<file path="config.mk">
export PLATFORM = ihp-sg13g2
export DESIGN_NAME = coreriscv_axi4_uncached_xact_tracker
export DESIGN_NICKNAME = d
export VERILOG_FILES = /design/src/rtl/coreriscv_axi4_uncached_xact_tracker.sv
export SDC_FILE = /design/constraint.sdc
export NUM_CORES = 1
export LEC_CHECK = 0
export BUFFER_PORTS_ARGS = -buffer_cell sg13g2_buf_2
export CORE_MARGIN = 24
export CORE_UTILIZATION = 33
export CTS_CLUSTER_DIAMETER = 30
export DETAILED_ROUTE_END_ITERATION = 7
export GPL_ROUTABILITY_DRIVEN = 0
export HOLD_SLACK_MARGIN = 0.15
export PLACE_DENSITY = 0.95
export SLEW_MARGIN = 20
export SYNTH_ARGS = -nofsm -noshare
export SYNTH_HDL_FRONTEND = slang
export SYNTH_SLANG_ARGS = --single-unit
</file>
<file path="constraint.sdc">
create_clock -name clk -period 2.8 [get_ports clk]
set_clock_uncertainty 0.05 [all_clocks]
set_input_delay 0.56 -clock clk [delete_from_list [all_inputs] [get_ports clk]]
set_output_delay 0.56 -clock clk [all_outputs]
set_load 0.05 [all_outputs]
</file>
<file path="src/rtl/coreriscv_axi4_uncached_xact_tracker.sv">
// coreriscv_axi4_uncached_xact_tracker: per-id uncached transaction tracking between client and network ports
module coreriscv_axi4_uncached_xact_tracker #(
    parameter int BEATS = 8
) (
    input  logic        clk,
    input  logic        reset,
    input  logic        c_acq_valid,
    output logic        c_acq_ready,
    input  logic [25:0] c_acq_addr_block,
    input  logic        c_acq_xact_id,
    input  logic [2:0]  c_acq_addr_beat,
    input  logic        c_acq_is_builtin,
    input  logic [2:0]  c_acq_a_type,
    input  logic [11:0] c_acq_union,
    input  logic [63:0] c_acq_data,
    output logic        n_acq_valid,
    input  logic        n_acq_ready,
    output logic [25:0] n_acq_addr_block,
    output logic        n_acq_xact_id,
    output logic [2:0]  n_acq_addr_beat,
    output logic        n_acq_is_builtin,
    output logic [2:0]  n_acq_a_type,
    output logic [11:0] n_acq_union,
    output logic [63:0] n_acq_data,
    input  logic        n_gnt_valid,
    output logic        n_gnt_ready,
    input  logic [2:0]  n_gnt_addr_beat,
    input  logic        n_gnt_xact_id,
    input  logic [3:0]  n_gnt_g_type,
    input  logic [63:0] n_gnt_data,
    output logic        c_gnt_valid,
    input  logic        c_gnt_ready,
    output logic [2:0]  c_gnt_addr_beat,
    output logic        c_gnt_xact_id,
    output logic [3:0]  c_gnt_g_type,
    output logic [63:0] c_gnt_data,
    output logic [1:0]  busy,
    output logic        err
);
    typedef enum logic [1:0] {IDLE, ACQ, WAIT_GNT} slot_e;
    localparam logic [2:0] LAST = 3'(BEATS - 1);
    slot_e      state_q [2];
    slot_e      state_n [2];
    logic [2:0] gcnt_q [2];
    logic [2:0] gcnt_n [2];
    logic       get_q [2];
    logic       get_n [2];
    logic [2:0] acnt_q, acnt_n;
    logic       lock_q, lock_n, lock_id_q, lock_id_n, err_q, err_n;
    logic       gate, acq_fire, gnt_fire, is_put, is_get, a_done, g_last;

    assign n_acq_addr_block = c_acq_addr_block;
    assign n_acq_xact_id    = c_acq_xact_id;
    assign n_acq_addr_beat  = c_acq_addr_beat;
    assign n_acq_is_builtin = c_acq_is_builtin;
    assign n_acq_a_type     = c_acq_a_type;
    assign n_acq_union      = c_acq_union;
    assign n_acq_data       = c_acq_data;
    assign c_gnt_valid      = n_gnt_valid;
    assign n_gnt_ready      = c_gnt_ready;
    assign c_gnt_addr_beat  = n_gnt_addr_beat;
    assign c_gnt_xact_id    = n_gnt_xact_id;
    assign c_gnt_g_type     = n_gnt_g_type;
    assign c_gnt_data       = n_gnt_data;
    assign busy             = {state_q[1] != IDLE, state_q[0] != IDLE};
    assign err              = err_q;

    // acquire gate: locked put-block id only, else a first beat needs an idle slot
    always_comb begin
        gate        = reset && (lock_q ? (c_acq_xact_id == lock_id_q) : (state_q[c_acq_xact_id] == IDLE));
        c_acq_ready = n_acq_ready && gate;
        n_acq_valid = c_acq_valid && gate;
        acq_fire    = c_acq_valid && n_acq_ready && gate;
        gnt_fire    = n_gnt_valid && c_gnt_ready;
        is_put      = c_acq_a_type == 3'd3;
        is_get      = c_acq_a_type == 3'd1;
        a_done      = acnt_q == LAST;
        g_last      = !get_q[n_gnt_xact_id] || (gcnt_q[n_gnt_xact_id] == LAST);
    end

    // slot next state: grant completion applied before acquire acceptance
    always_comb begin
        state_n   = state_q;
        gcnt_n    = gcnt_q;
        get_n     = get_q;
        acnt_n    = acnt_q;
        lock_n    = lock_q;
        lock_id_n = lock_id_q;
        err_n     = err_q;
        if (gnt_fire) begin
            if (state_q[n_gnt_xact_id] != WAIT_GNT) begin
                err_n = 1'b1;
            end else if (g_last) begin
                state_n[n_gnt_xact_id] = IDLE;
                gcnt_n[n_gnt_xact_id]  = 3'd0;
            end else begin
                gcnt_n[n_gnt_xact_id] = gcnt_q[n_gnt_xact_id] + 3'd1;
            end
        end
        if (acq_fire) begin
            if (!lock_q) get_n[c_acq_xact_id] = is_get;
            if (lock_q || is_put) begin
                acnt_n                 = a_done ? 3'd0 : acnt_q + 3'd1;
                lock_n                 = !a_done;
                lock_id_n              = c_acq_xact_id;
                state_n[c_acq_xact_id] = a_done ? WAIT_GNT : ACQ;
            end else begin
                state_n[c_acq_xact_id] = WAIT_GNT;
            end
        end
    end

    // state registers with synchronous active-low reset
    always_ff @(posedge clk) begin
        if (!reset) begin
            state_q   <= '{IDLE, IDLE};
            gcnt_q    <= '{3'd0, 3'd0};
            get_q     <= '{1'b0, 1'b0};
            acnt_q    <= 3'd0;
            lock_q    <= 1'b0;
            lock_id_q <= 1'b0;
            err_q     <= 1'b0;
        end else begin
            state_q   <= state_n;
            gcnt_q    <= gcnt_n;
            get_q     <= get_n;
            acnt_q    <= acnt_n;
            lock_q    <= lock_n;
            lock_id_q <= lock_id_n;
            err_q     <= err_n;
        end
    end
endmodule

</file>
==> results of run 1 <==
[path summary, 6_finish.rpt]
kind	start	end	slack (ns)
worst max-delay path	c_acq_xact_id	c_acq_ready	0.78
worst max register to register	lock_q$_SDFFE_PN0P_	acnt_q[1]$_SDFFE_PN0P_	1.53
worst min-delay path	gcnt_q[2]$_SDFFE_PN0P_	gcnt_q[2]$_SDFFE_PN0P_	0.27
worst min register to register	gcnt_q[2]$_SDFFE_PN0P_	gcnt_q[2]$_SDFFE_PN0P_	0.27
[power by group through the flow]
stage / clock [mW] / sequential (mW) / combinational (mW)
4_1_cts: 0.128 / 0.356 / 0.0657
2_1_floorplan: 0 / 0.361 / 0.311
5_1_grt: 0.137 / 0.356 / 0.0719
3_3_place_gp: 0 / 0.360 / 0.0640
3_5_place_dp: 0 / 0.360 / 0.0655
6_report: 0.125 / 0.356 / 0.0658
[logic make-up (layout without fill, tap and decap cells)]
kind of cell	after synthesis	count (layout)
AO/OA/AOI/OAI	28	28
flip-flops	18	18
multiplexers	7	7
buffers and inverters	197	43
XOR/XNOR	1	1
AND/OR/NAND/NOR	75	75
other	1	18
[layout by cell type (no fill, tap or decap), types with 2 or more instances in the layout]
master and n:
buf_2 22, dfrbpq_1 18, tiehi 18, o21ai_1 13, inv_1 11, and2_1 11, a21oi_1 11, nor2_1 10
nand2_1 10, nand3b_1 8, mux2_1 7, nand3_1 6, nor3_1 6, nor2b_1 5, nand2b_1 5, buf_4 5
buf_1 5, or2_1 4, nor4_1 4, a221oi_1 2, a22oi_1 2, or3_1 2
[flip-flops by register name, summed over array words and instances, names as in the netlist]
name and flops:
get_q 2, err 1, acnt_q 3, lock_q 1, state_q 4, gcnt_q 6, lock_id_q 1
[metal layers]
| metal | wire [um] | vias to the layer above | track usage [%] |
|---|---|---|---|
| Metal5 | 0 | - | 0 |
| Metal4 | 286 | 0 | 0.5603 |
| Metal3 | 2244 | 80 | 4.488 |
| Metal2 | 2530 | 650 | 7.242 |
| Metal1 | - | 590 | - |
[tightest hold or removal path: cells and delay by family (launching register included)]
kind	cells	cell delay, ns
flip-flops	1	0.19
AO/OA/AOI/OAI	2	0.09
[metrics by stage]
| stage | std cells | instance area (um^2) | power, mW | setup slack (ns) |
|---|---|---|---|---|
| finish | 190 | 2497 | 0.5472 | 0.7828 |
| global route | 190 | 2497 | 0.5648 | 0.6866 |
| global placement | 183 | 2413 | 0.4239 | 0.8407 |
| floorplan | 344 | 3544 | 0.6719 | 1.010 |
| CTS | 190 | 2497 | 0.5497 | 0.7812 |
| detailed placement | 183 | 2413 | 0.4255 | 0.7792 |
[final cells by class]
class                      instances  area, um^2
fill                             707        7504
multi-input combinational        111        1116
sequential                        18       881.8
timing repair buffer              27       235.9
tie                               18       130.6
clock buffer                       5       72.58
inverter                           9       48.99
clock inverter                     2       10.89
==> impl_metrics.py, run 1 <==
metrics = {
    "synth": {
        "yosysSeqAreaShare_pct": 25.78,
        "synthTopCellsByArea": "buf_1 (40%), dfrbpq_1 (26%), mux2_1 (3.7%)",
        "synthSimpleGateAreaFrac_pct": 20.64,
        "ys_ff_latch": 18,
        "ys.warnings.count": 1,
        "avgSynthCellArea_um2": 10.46,
        "yosys.area.top_type_share_pct": 39.68,
        "synth-compound-area-share_pct": 7.849,
        "synth_commonest_cells": "buf_1 (187), dfrbpq_1 (18), o21ai_1 (13)",
        "synth_comb_area_leader": "buffers and inverters",
        "syn_area_um2": 3420,
        "synth_xor_area_share_pct": 0.4244,
        "syn_inst": 327,
        "synth_ff_type": "dfrbpq_1",
        "synth_most_common_cell": "buf_1",
        "yosysTopAreaCell": "buf_1",
        "synth_mux_area_share_pct": 3.714,
        "synth.distinct_cells": 26,
    },
    "worst_setup_path": {
        "cp_max_fo": 8,
        "cp_slowest_stage_delay_ns": 0.31,
        "ff2ff_path_depth": 5,
        "cp_common_cell": "buf_2",
        "cp-end-kind": "primary output",
        "path_class": "input pin to primary output",
        "crit_required_ns": 2.19,
        "cp_top_family": "compound AO/OA/AOI/OAI gates",
        "critPathArrivalTime_ns": 1.41,
        "cp-start-kind": "input pin",
        "cp.depth": 6,
        "cp_cell_sequence": "buf_2 > xnor2_1 > a221oi_1 > nor2_1 > and2_1 > buf_2",
        "path_buf_inv": 2,
        "cp_slowest_cell": "a221oi_1",
    },
    "routing": {
        "drt_wl_total_um": 5061,
        "routed_via_density": 6.947,
        "wl_per_cell_um": 26.64,
        "dr.pass1.iters": 4,
        "drc": 0,
        "drtIter0Drc": 121,
        "vias": 1320,
        "drtAntennaViolNets": 0,
    },
    "power": {
        "p_leak_nw": 473.9,
        "sw_frac_of_total_pct": 19.01,
        "ir_drop_mv": 1.078,
        "p_seq_share_pct": 65.1,
        "switching_power_mw": 0.1040,
        "power.internal_mw": 0.4427,
        "powerDensity_nw_per_um2": 219.2,
        "power_frac_comb_pct": 12.0,
        "clockPowerShare_pct": 22.9,
    },
    "timing": {
        "tns_ns": 0,
        "worst_slew_pin_slew_ns": 0.2962,
        "drv_fanout": 0,
        "period_minus_slack_ns": 2.017,
        "maxSlewHeadroom_pct": 88.19,
        "report.final.hold_viol_count": 0,
        "rsz0062_at_grt": "false",
        "period_share_pct": 72.04,
        "max_freq_ghz": 0.4957,
        "slew_viol_final": 0,
        "holdWs_ns": 0.2651,
        "setup_viol": 0,
    },
    "clocking": {
        "clock_sinks": 18,
        "h-tree-depth": 2,
        "clk_pin_slew_ns": 0.04,
        "clock_tree.buffer_depth": 2,
        "clk_latency_ns": 0.18,
        "root_buffer": "buf_4",
        "cts-buffers-inserted": 5,
        "cts_setup_buffers": 0,
        "ctsResizeCount": 0,
        "postCtsHoldBufs": 0,
        "cts_tree": "done",
    },
    "worst_hold_path": {
        "worstHoldPathCells": 2,
        "min_path_type": "flop to flop",
    },
    "global_routing": {
        "grt_usage_pct": 2.975,
        "grt_first_pass_wirelength_um": 7639,
        "grt_pass1_vias": 1292,
        "antenna_found_initial": 0,
        "grt_start_max_net_pins": 9,
        "grt-ovfl-total": 0,
    },
    "cells_and_area": {
        "nNetsFinal": 378,
        "diodes": 0,
        "drive_above_1_share_pct": 15.26,
        "fin_util_pct": 24.96,
        "areaGrowthSynthToFinish_pct": -27.00,
    },
    "floorplanning": {
        "pin_count": 377,
        "die_height_um": 149.8,
        "core_um2": 10000,
        "nWellTaps": 0,
        "die_x_um": 149.8,
        "initial_core_util_pct": 34.20,
        "dieArea_um2": 22440,
        "rows": 26,
    },
    "place": {
        "hpwl_um": 4180,
        "portBuffers": 22,
    },
    "flow_run": {
        "maxCapViolations": 0,
    },
    "run_status": {
        "status": "finished, final reports clean",
    },
}
Power figures use the tool's default switching activity.
==> run 2, diff against run 1 <==
--- a/config.mk
+++ b/config.mk
@@ -7,12 +7,12 @@
 export LEC_CHECK = 0
 export BUFFER_PORTS_ARGS = -buffer_cell sg13g2_buf_2
 export CORE_MARGIN = 24
-export CORE_UTILIZATION = 33
+export CORE_UTILIZATION = 30
 export CTS_CLUSTER_DIAMETER = 30
 export DETAILED_ROUTE_END_ITERATION = 7
 export GPL_ROUTABILITY_DRIVEN = 0
 export HOLD_SLACK_MARGIN = 0.15
-export PLACE_DENSITY = 0.95
+export PLACE_DENSITY = 0.89
 export SLEW_MARGIN = 20
 export SYNTH_ARGS = -nofsm -noshare
 export SYNTH_HDL_FRONTEND = slang
==> constraint.sdc (replaced) <==
create_clock -name clk -period 2.09 [get_ports clk]
set_clock_uncertainty 0.05 [all_clocks]
set_input_delay 0.418 -clock clk [delete_from_list [all_inputs] [get_ports clk]]
set_output_delay 0.418 -clock clk [all_outputs]
set_load 0.05 [all_outputs]
==> run 2 against run 1 <==
Net effect: critical path depth stayed put; non-clock buffer count stayed put; combinational power increased by 36%; sequential share of layout area is the same; final area unchanged; clock power grew 39%; via count up 3.1%; worst hold slack better by 0.0059 ns; die area up 6.7%; critical path type unchanged; largest cell class unchanged; highest routed layer is now Metal5.
==> impl_metrics.py, run 2 (synthesis results as in run 1) <==
metrics = {
    "run_status": {
        "status": "finished, final reports clean",
    },
    "routing": {
        "drt-metal2-wl_um": 2443,
        "wl_per_cell_um": 31.79,
        "drt_wl_total_um": 6040,
        "metal4RoutedLength_um": 892,
        "drc": 0,
        "routed_via_density": 7.163,
        "dr_wl_metal3_um": 2702,
        "drtIter0Drc": 86,
        "vias": 1361,
        "dr.pass1.iters": 4,
        "drtAntennaViolNets": 0,
    },
    "floorplanning": {
        "initial_core_util_pct": 31.45,
        "rows": 27,
        "dieArea_um2": 23960,
        "core_um2": 10880,
        "pin_count": 377,
        "die_height_um": 154.8,
        "die_x_um": 154.8,
        "nWellTaps": 0,
    },
    "clocking": {
        "clk_pin_slew_ns": 0.04,
        "h-tree-depth": 2,
        "cts_tree": "done",
        "cts_setup_buffers": 0,
        "clock_tree.buffer_depth": 2,
        "root_buffer": "buf_4",
        "clock_sinks": 18,
        "postCtsHoldBufs": 0,
        "clk_latency_ns": 0.19,
        "ctsResizeCount": 0,
        "cts-buffers-inserted": 5,
    },
    "cells_and_area": {
        "largest_register": "gcnt_q",
        "nNetsFinal": 378,
        "largest_reg_flops": 6,
        "reg_top3": "gcnt_q (6), state_q (4), acnt_q (3)",
        "drive_above_1_share_pct": 15.26,
        "design_area_um2": 2497,
        "diodes": 0,
        "final_common_cell": "buf_2",
        "final_cell_mix": "buf_2 (22), dfrbpq_1 (18), tiehi (18)",
        "areaGrowthSynthToFinish_pct": -27.00,
        "fin_util_pct": 22.96,
    },
    "worst_setup_path": {
        "cp-start-kind": "input pin",
        "reg2reg_to": "acnt_q[1]$_SDFFE_PN0P_",
        "cp_max_fo": 8,
        "crit_required_ns": 1.62,
        "ff2ff_setup_slack_ns": 0.88,
        "cp_cell_sequence": "buf_2 > xnor2_1 > a221oi_1 > nor2_1 > and2_1 > buf_2",
        "cp-end-kind": "primary output",
        "cp_slowest_cell": "a221oi_1",
        "cp_slowest_stage_delay_ns": 0.30,
        "ff2ff_path_depth": 5,
        "r2r-start": "lock_q$_SDFFE_PN0P_",
        "path_class": "input pin to primary output",
        "cp_top_family": "compound AO/OA/AOI/OAI gates",
        "path_buf_inv": 2,
        "critPathArrivalTime_ns": 1.29,
        "cp_common_cell": "buf_2",
    },
    "timing": {
        "report.final.hold_viol_count": 0,
        "setup_ws_ns": 0.3305,
        "tns_ns": 0,
        "drv_fanout": 0,
        "holdWs_ns": 0.2709,
        "setup_viol": 0,
        "worst_slew_pin_slew_ns": 0.2933,
        "max_freq_ghz": 0.5683,
        "period_share_pct": 84.19,
        "slew_viol_final": 0,
        "maxSlewHeadroom_pct": 88.30,
        "period_minus_slack_ns": 1.760,
        "rsz0062_at_grt": "false",
    },
    "power": {
        "p_leak_nw": 528.1,
        "ir_drop_mv": 1.707,
        "powerDensity_nw_per_um2": 296.6,
    },
    "worst_hold_path": {
        "worstHoldPathCells": 2,
        "min_path_type": "flop to flop",
        "worstHoldStart": "gcnt_q[5]$_SDFFE_PN0P_",
        "hold_end": "gcnt_q[5]$_SDFFE_PN0P_",
    },
    "place": {
        "portBuffers": 22,
        "post-place-ws_ns": 0.3416,
        "hpwl_um": 4916,
        "postPlaceCellArea_um2": 2413,
    },
    "global_routing": {
        "antenna_found_initial": 0,
        "grt-ovfl-total": 0,
        "grt_pass1_vias": 1419,
        "grt_start_max_net_pins": 9,
        "grt_usage_pct": 3.404,
        "grt_first_pass_wirelength_um": 9122,
    },
    "flow_run": {
        "maxCapViolations": 0,
    },
}
==> run 2: cell type report <==
type	count	area, um^2
Multi-Input combinational cell	111	1116
Fill cell	784	8379
Inverter	9	48.99
Timing Repair Buffer	27	235.9
Sequential cell	18	881.8
Tie cell	18	130.6
Clock buffer	5	72.58
Clock inverter	2	10.89
==> run 2: power by group <==
group	switching, mW	total, mW	internal, mW
registers	0.00365	0.477	0.473
logic	0.0606	0.0897	0.0290
clock network	0.0828	0.174	0.0907
==> run 2: routing by layer <==
metal   share of wire [%]  global-route usage, %  up-vias
Metal1                  -                      -      589
Metal2                 40                  6.485      651
Metal3                 45                  5.336      119
Metal4                 15                  2.168        2
Metal5              0.017                      0        -
==> run 2: worst max-delay path by stage <==
| stage | start | endpoint | slack, ns | cells past startpoint |
|---|---|---|---|---|
| 2_1_floorplan | c_acq_xact_id | c_acq_ready | 0.58 | 4 |
| 3_3_place_gp | c_acq_xact_id | n_acq_valid | 0.41 | 6 |
| 3_5_place_dp | c_acq_xact_id | n_acq_valid | 0.34 | 6 |
| 4_1_cts | c_acq_xact_id | n_acq_valid | 0.34 | 6 |
| 5_1_grt | c_acq_xact_id | n_acq_valid | 0.25 | 6 |
| 6_report | c_acq_xact_id | n_acq_valid | 0.33 | 6 |
==> run 2: worst reg2reg max path, delay by kind of cell, from the launching register on <==
| kind | cells | stage delay (ns) |
|---|---|---|
| mux | 1 | 0.20 |
| flops | 1 | 0.22 |
| simple gates | 2 | 0.32 |
| buf+inv | 2 | 0.30 |
==> run 2: stage by stage <==
| stage | power (mW) | instances |
|---|---|---|
| finish | 0.7406 | 190 |
| global route | 0.7725 | 190 |
| CTS | 0.7444 | 190 |
| detailed placement | 0.5709 | 183 |
| global placement | 0.5683 | 183 |
| floorplan | 0.9001 | 344 |
==> run 3, diff against run 2 <==
==> constraint.sdc (replaced) <==
create_clock -name clk -period 1.8 [get_ports clk]
set_clock_uncertainty 0.05 [all_clocks]
set_input_delay 0.36 -clock clk [delete_from_list [all_inputs] [get_ports clk]]
set_output_delay 0.36 -clock clk [all_outputs]
set_load 0.05 [all_outputs]
==> run 3 against run 2 <==
Net effect: setup slack got worse by 0.17 ns; register-to-register slack got worse by 0.27 ns; combinational power grew 14%; sequential share of layout area unchanged; sequential power up 16%; non-clock buffer count stayed put; total power up 15%; wire length fell by 2.9%; worst hold slack better by 0.0023 ns; die area did not move; clock power increased by 12%; critical endpoint unchanged.
==> impl_metrics.py, run 3 (synthesis results as in run 1) <==
metrics = {
    "run_status": {
        "status": "finished, final reports clean",
    },
    "clocking": {
        "cts_tree": "done",
        "cts_setup_buffers": 0,
        "postCtsHoldBufs": 0,
        "ctsResizeCount": 0,
        "h-tree-depth": 2,
        "clock_sinks": 18,
        "cts-buffers-inserted": 5,
        "clk_latency_ns": 0.19,
        "clk_pin_slew_ns": 0.04,
        "root_buffer": "buf_4",
        "clock_tree.buffer_depth": 2,
    },
    "place": {
        "place_inst": 183,
        "post-place-ws_ns": 0.1645,
        "portBuffers": 22,
        "hpwl_um": 4747,
    },
    "timing": {
        "max_freq_ghz": 0.6100,
        "period_share_pct": 91.07,
        "report.final.hold_viol_count": 0,
        "worst_slew_pin_slew_ns": 0.3042,
        "setup_ws_ns": 0.1607,
        "maxSlewHeadroom_pct": 87.87,
        "slew_viol_final": 0,
        "rsz0062_at_grt": "false",
        "drv_fanout": 0,
        "holdWs_ns": 0.2732,
        "period_minus_slack_ns": 1.639,
        "tns_ns": 0,
        "setup_viol": 0,
    },
    "cells_and_area": {
        "fillers": 782,
        "finalNonFillerCells": 190,
        "largest_register": "gcnt_q",
        "reg_top3": "gcnt_q (6), state_q (4), acnt_q (3)",
        "final_cell_mix": "buf_2 (22), dfrbpq_1 (18), tiehi (18)",
        "diodes": 0,
        "final_common_cell": "buf_2",
        "drive_above_1_share_pct": 15.26,
        "areaGrowthSynthToFinish_pct": -27.00,
        "nNetsFinal": 378,
        "largest_reg_flops": 6,
    },
    "worst_setup_path": {
        "cp_slowest_stage_delay_ns": 0.31,
        "path_class": "input pin to primary output",
        "cp_cell_sequence": "buf_2 > xnor2_1 > a221oi_1 > nor2_1 > and2_1 > buf_2",
        "cp_max_fo": 8,
        "cp_slowest_cell": "a221oi_1",
        "crit_required_ns": 1.39,
        "cp_common_cell": "buf_2",
        "cp-start-kind": "input pin",
        "critPathArrivalTime_ns": 1.23,
        "cp-end-kind": "primary output",
    },
    "power": {
        "finalPower_mw": 0.8521,
        "powerDensity_nw_per_um2": 341.3,
        "ir_drop_mv": 1.759,
        "p_leak_nw": 526.6,
    },
    "floorplanning": {
        "nWellTaps": 0,
        "dieArea_um2": 23960,
        "initial_core_util_pct": 31.45,
        "die_x_um": 154.8,
        "core_um2": 10880,
        "die_height_um": 154.8,
        "rows": 27,
        "pin_count": 377,
    },
    "routing": {
        "drtIter0Drc": 84,
        "wl_per_cell_um": 30.86,
        "drc": 0,
        "drt_wl_total_um": 5864,
        "routed_via_density": 7.016,
        "vias": 1333,
        "drtAntennaViolNets": 0,
        "dr.pass1.iters": 4,
    },
    "global_routing": {
        "grt_pass1_vias": 1355,
        "antenna_found_initial": 0,
        "grt_usage_pct": 3.226,
        "grt-ovfl-total": 0,
        "grt_first_pass_wirelength_um": 8647,
        "grt_start_max_net_pins": 9,
    },
    "worst_hold_path": {
        "min_path_type": "flop to flop",
    },
    "flow_run": {
        "maxCapViolations": 0,
    },
}
[run 3: cell counts in the layout (fill, tap and decap cells not counted)]
No cell type changed its count.
[run 3: final timing paths]
kind	end	slack (ns)	startpoint	cells past startpoint
worst max-delay path	n_acq_valid	0.16	c_acq_xact_id	6
worst min-delay path	gcnt_q[5]$_SDFFE_PN0P_	0.27	gcnt_q[5]$_SDFFE_PN0P_	2
worst max register to register	acnt_q[1]$_SDFFE_PN0P_	0.61	lock_q$_SDFFE_PN0P_	4
worst min register to register	gcnt_q[5]$_SDFFE_PN0P_	0.27	gcnt_q[5]$_SDFFE_PN0P_	2
[run 3: final cells by class]
type / instances / area (um^2) / share of cell area [%]
clock buffer: 5 / 72.58 / 2.907
clock inverter: 2 / 10.89 / 0.4360
inverter: 9 / 48.99 / 1.962
multi-input combinational: 111 / 1116 / 44.69
sequential: 18 / 881.8 / 35.32
tie: 18 / 130.6 / 5.233
timing repair buffer: 27 / 235.9 / 9.448
[run 3: critical path: cells and delay by family]
| family | cells | cell delay (ns) |
|---|---|---|
| xor+xnor | 1 | 0.12 |
| simple gates | 2 | 0.21 |
| buf+inv | 2 | 0.22 |
| compound gates | 1 | 0.31 |
[run 3: routing by layer]
| layer | wire length, um | part of all wire, % | global-route usage (%) | up-vias |
|---|---|---|---|---|
| Metal1 | - | - | - | 586 |
| Metal2 | 2315 | 39 | 5.972 | 641 |
| Metal3 | 2713 | 46 | 5.101 | 104 |
| Metal4 | 833 | 14 | 2.168 | 2 |
| Metal5 | 1 | 0.017 | 0 | - |
[run 3: power by group]
part | switching [mW] | internal, mW
clock | 0.0898 | 0.105
sequential | 0.00470 | 0.550
combinational | 0.0685 | 0.0337
total | 0.163 | 0.689
[run 3: metrics by stage]
stage | utilization, % | instance area [um^2]
floorplan | - | 3544
global placement | 22.19 | 2413
detailed placement | 22.19 | 2413
CTS | 22.96 | 2497
global route | 22.96 | 2497
finish | 22.96 | 2497
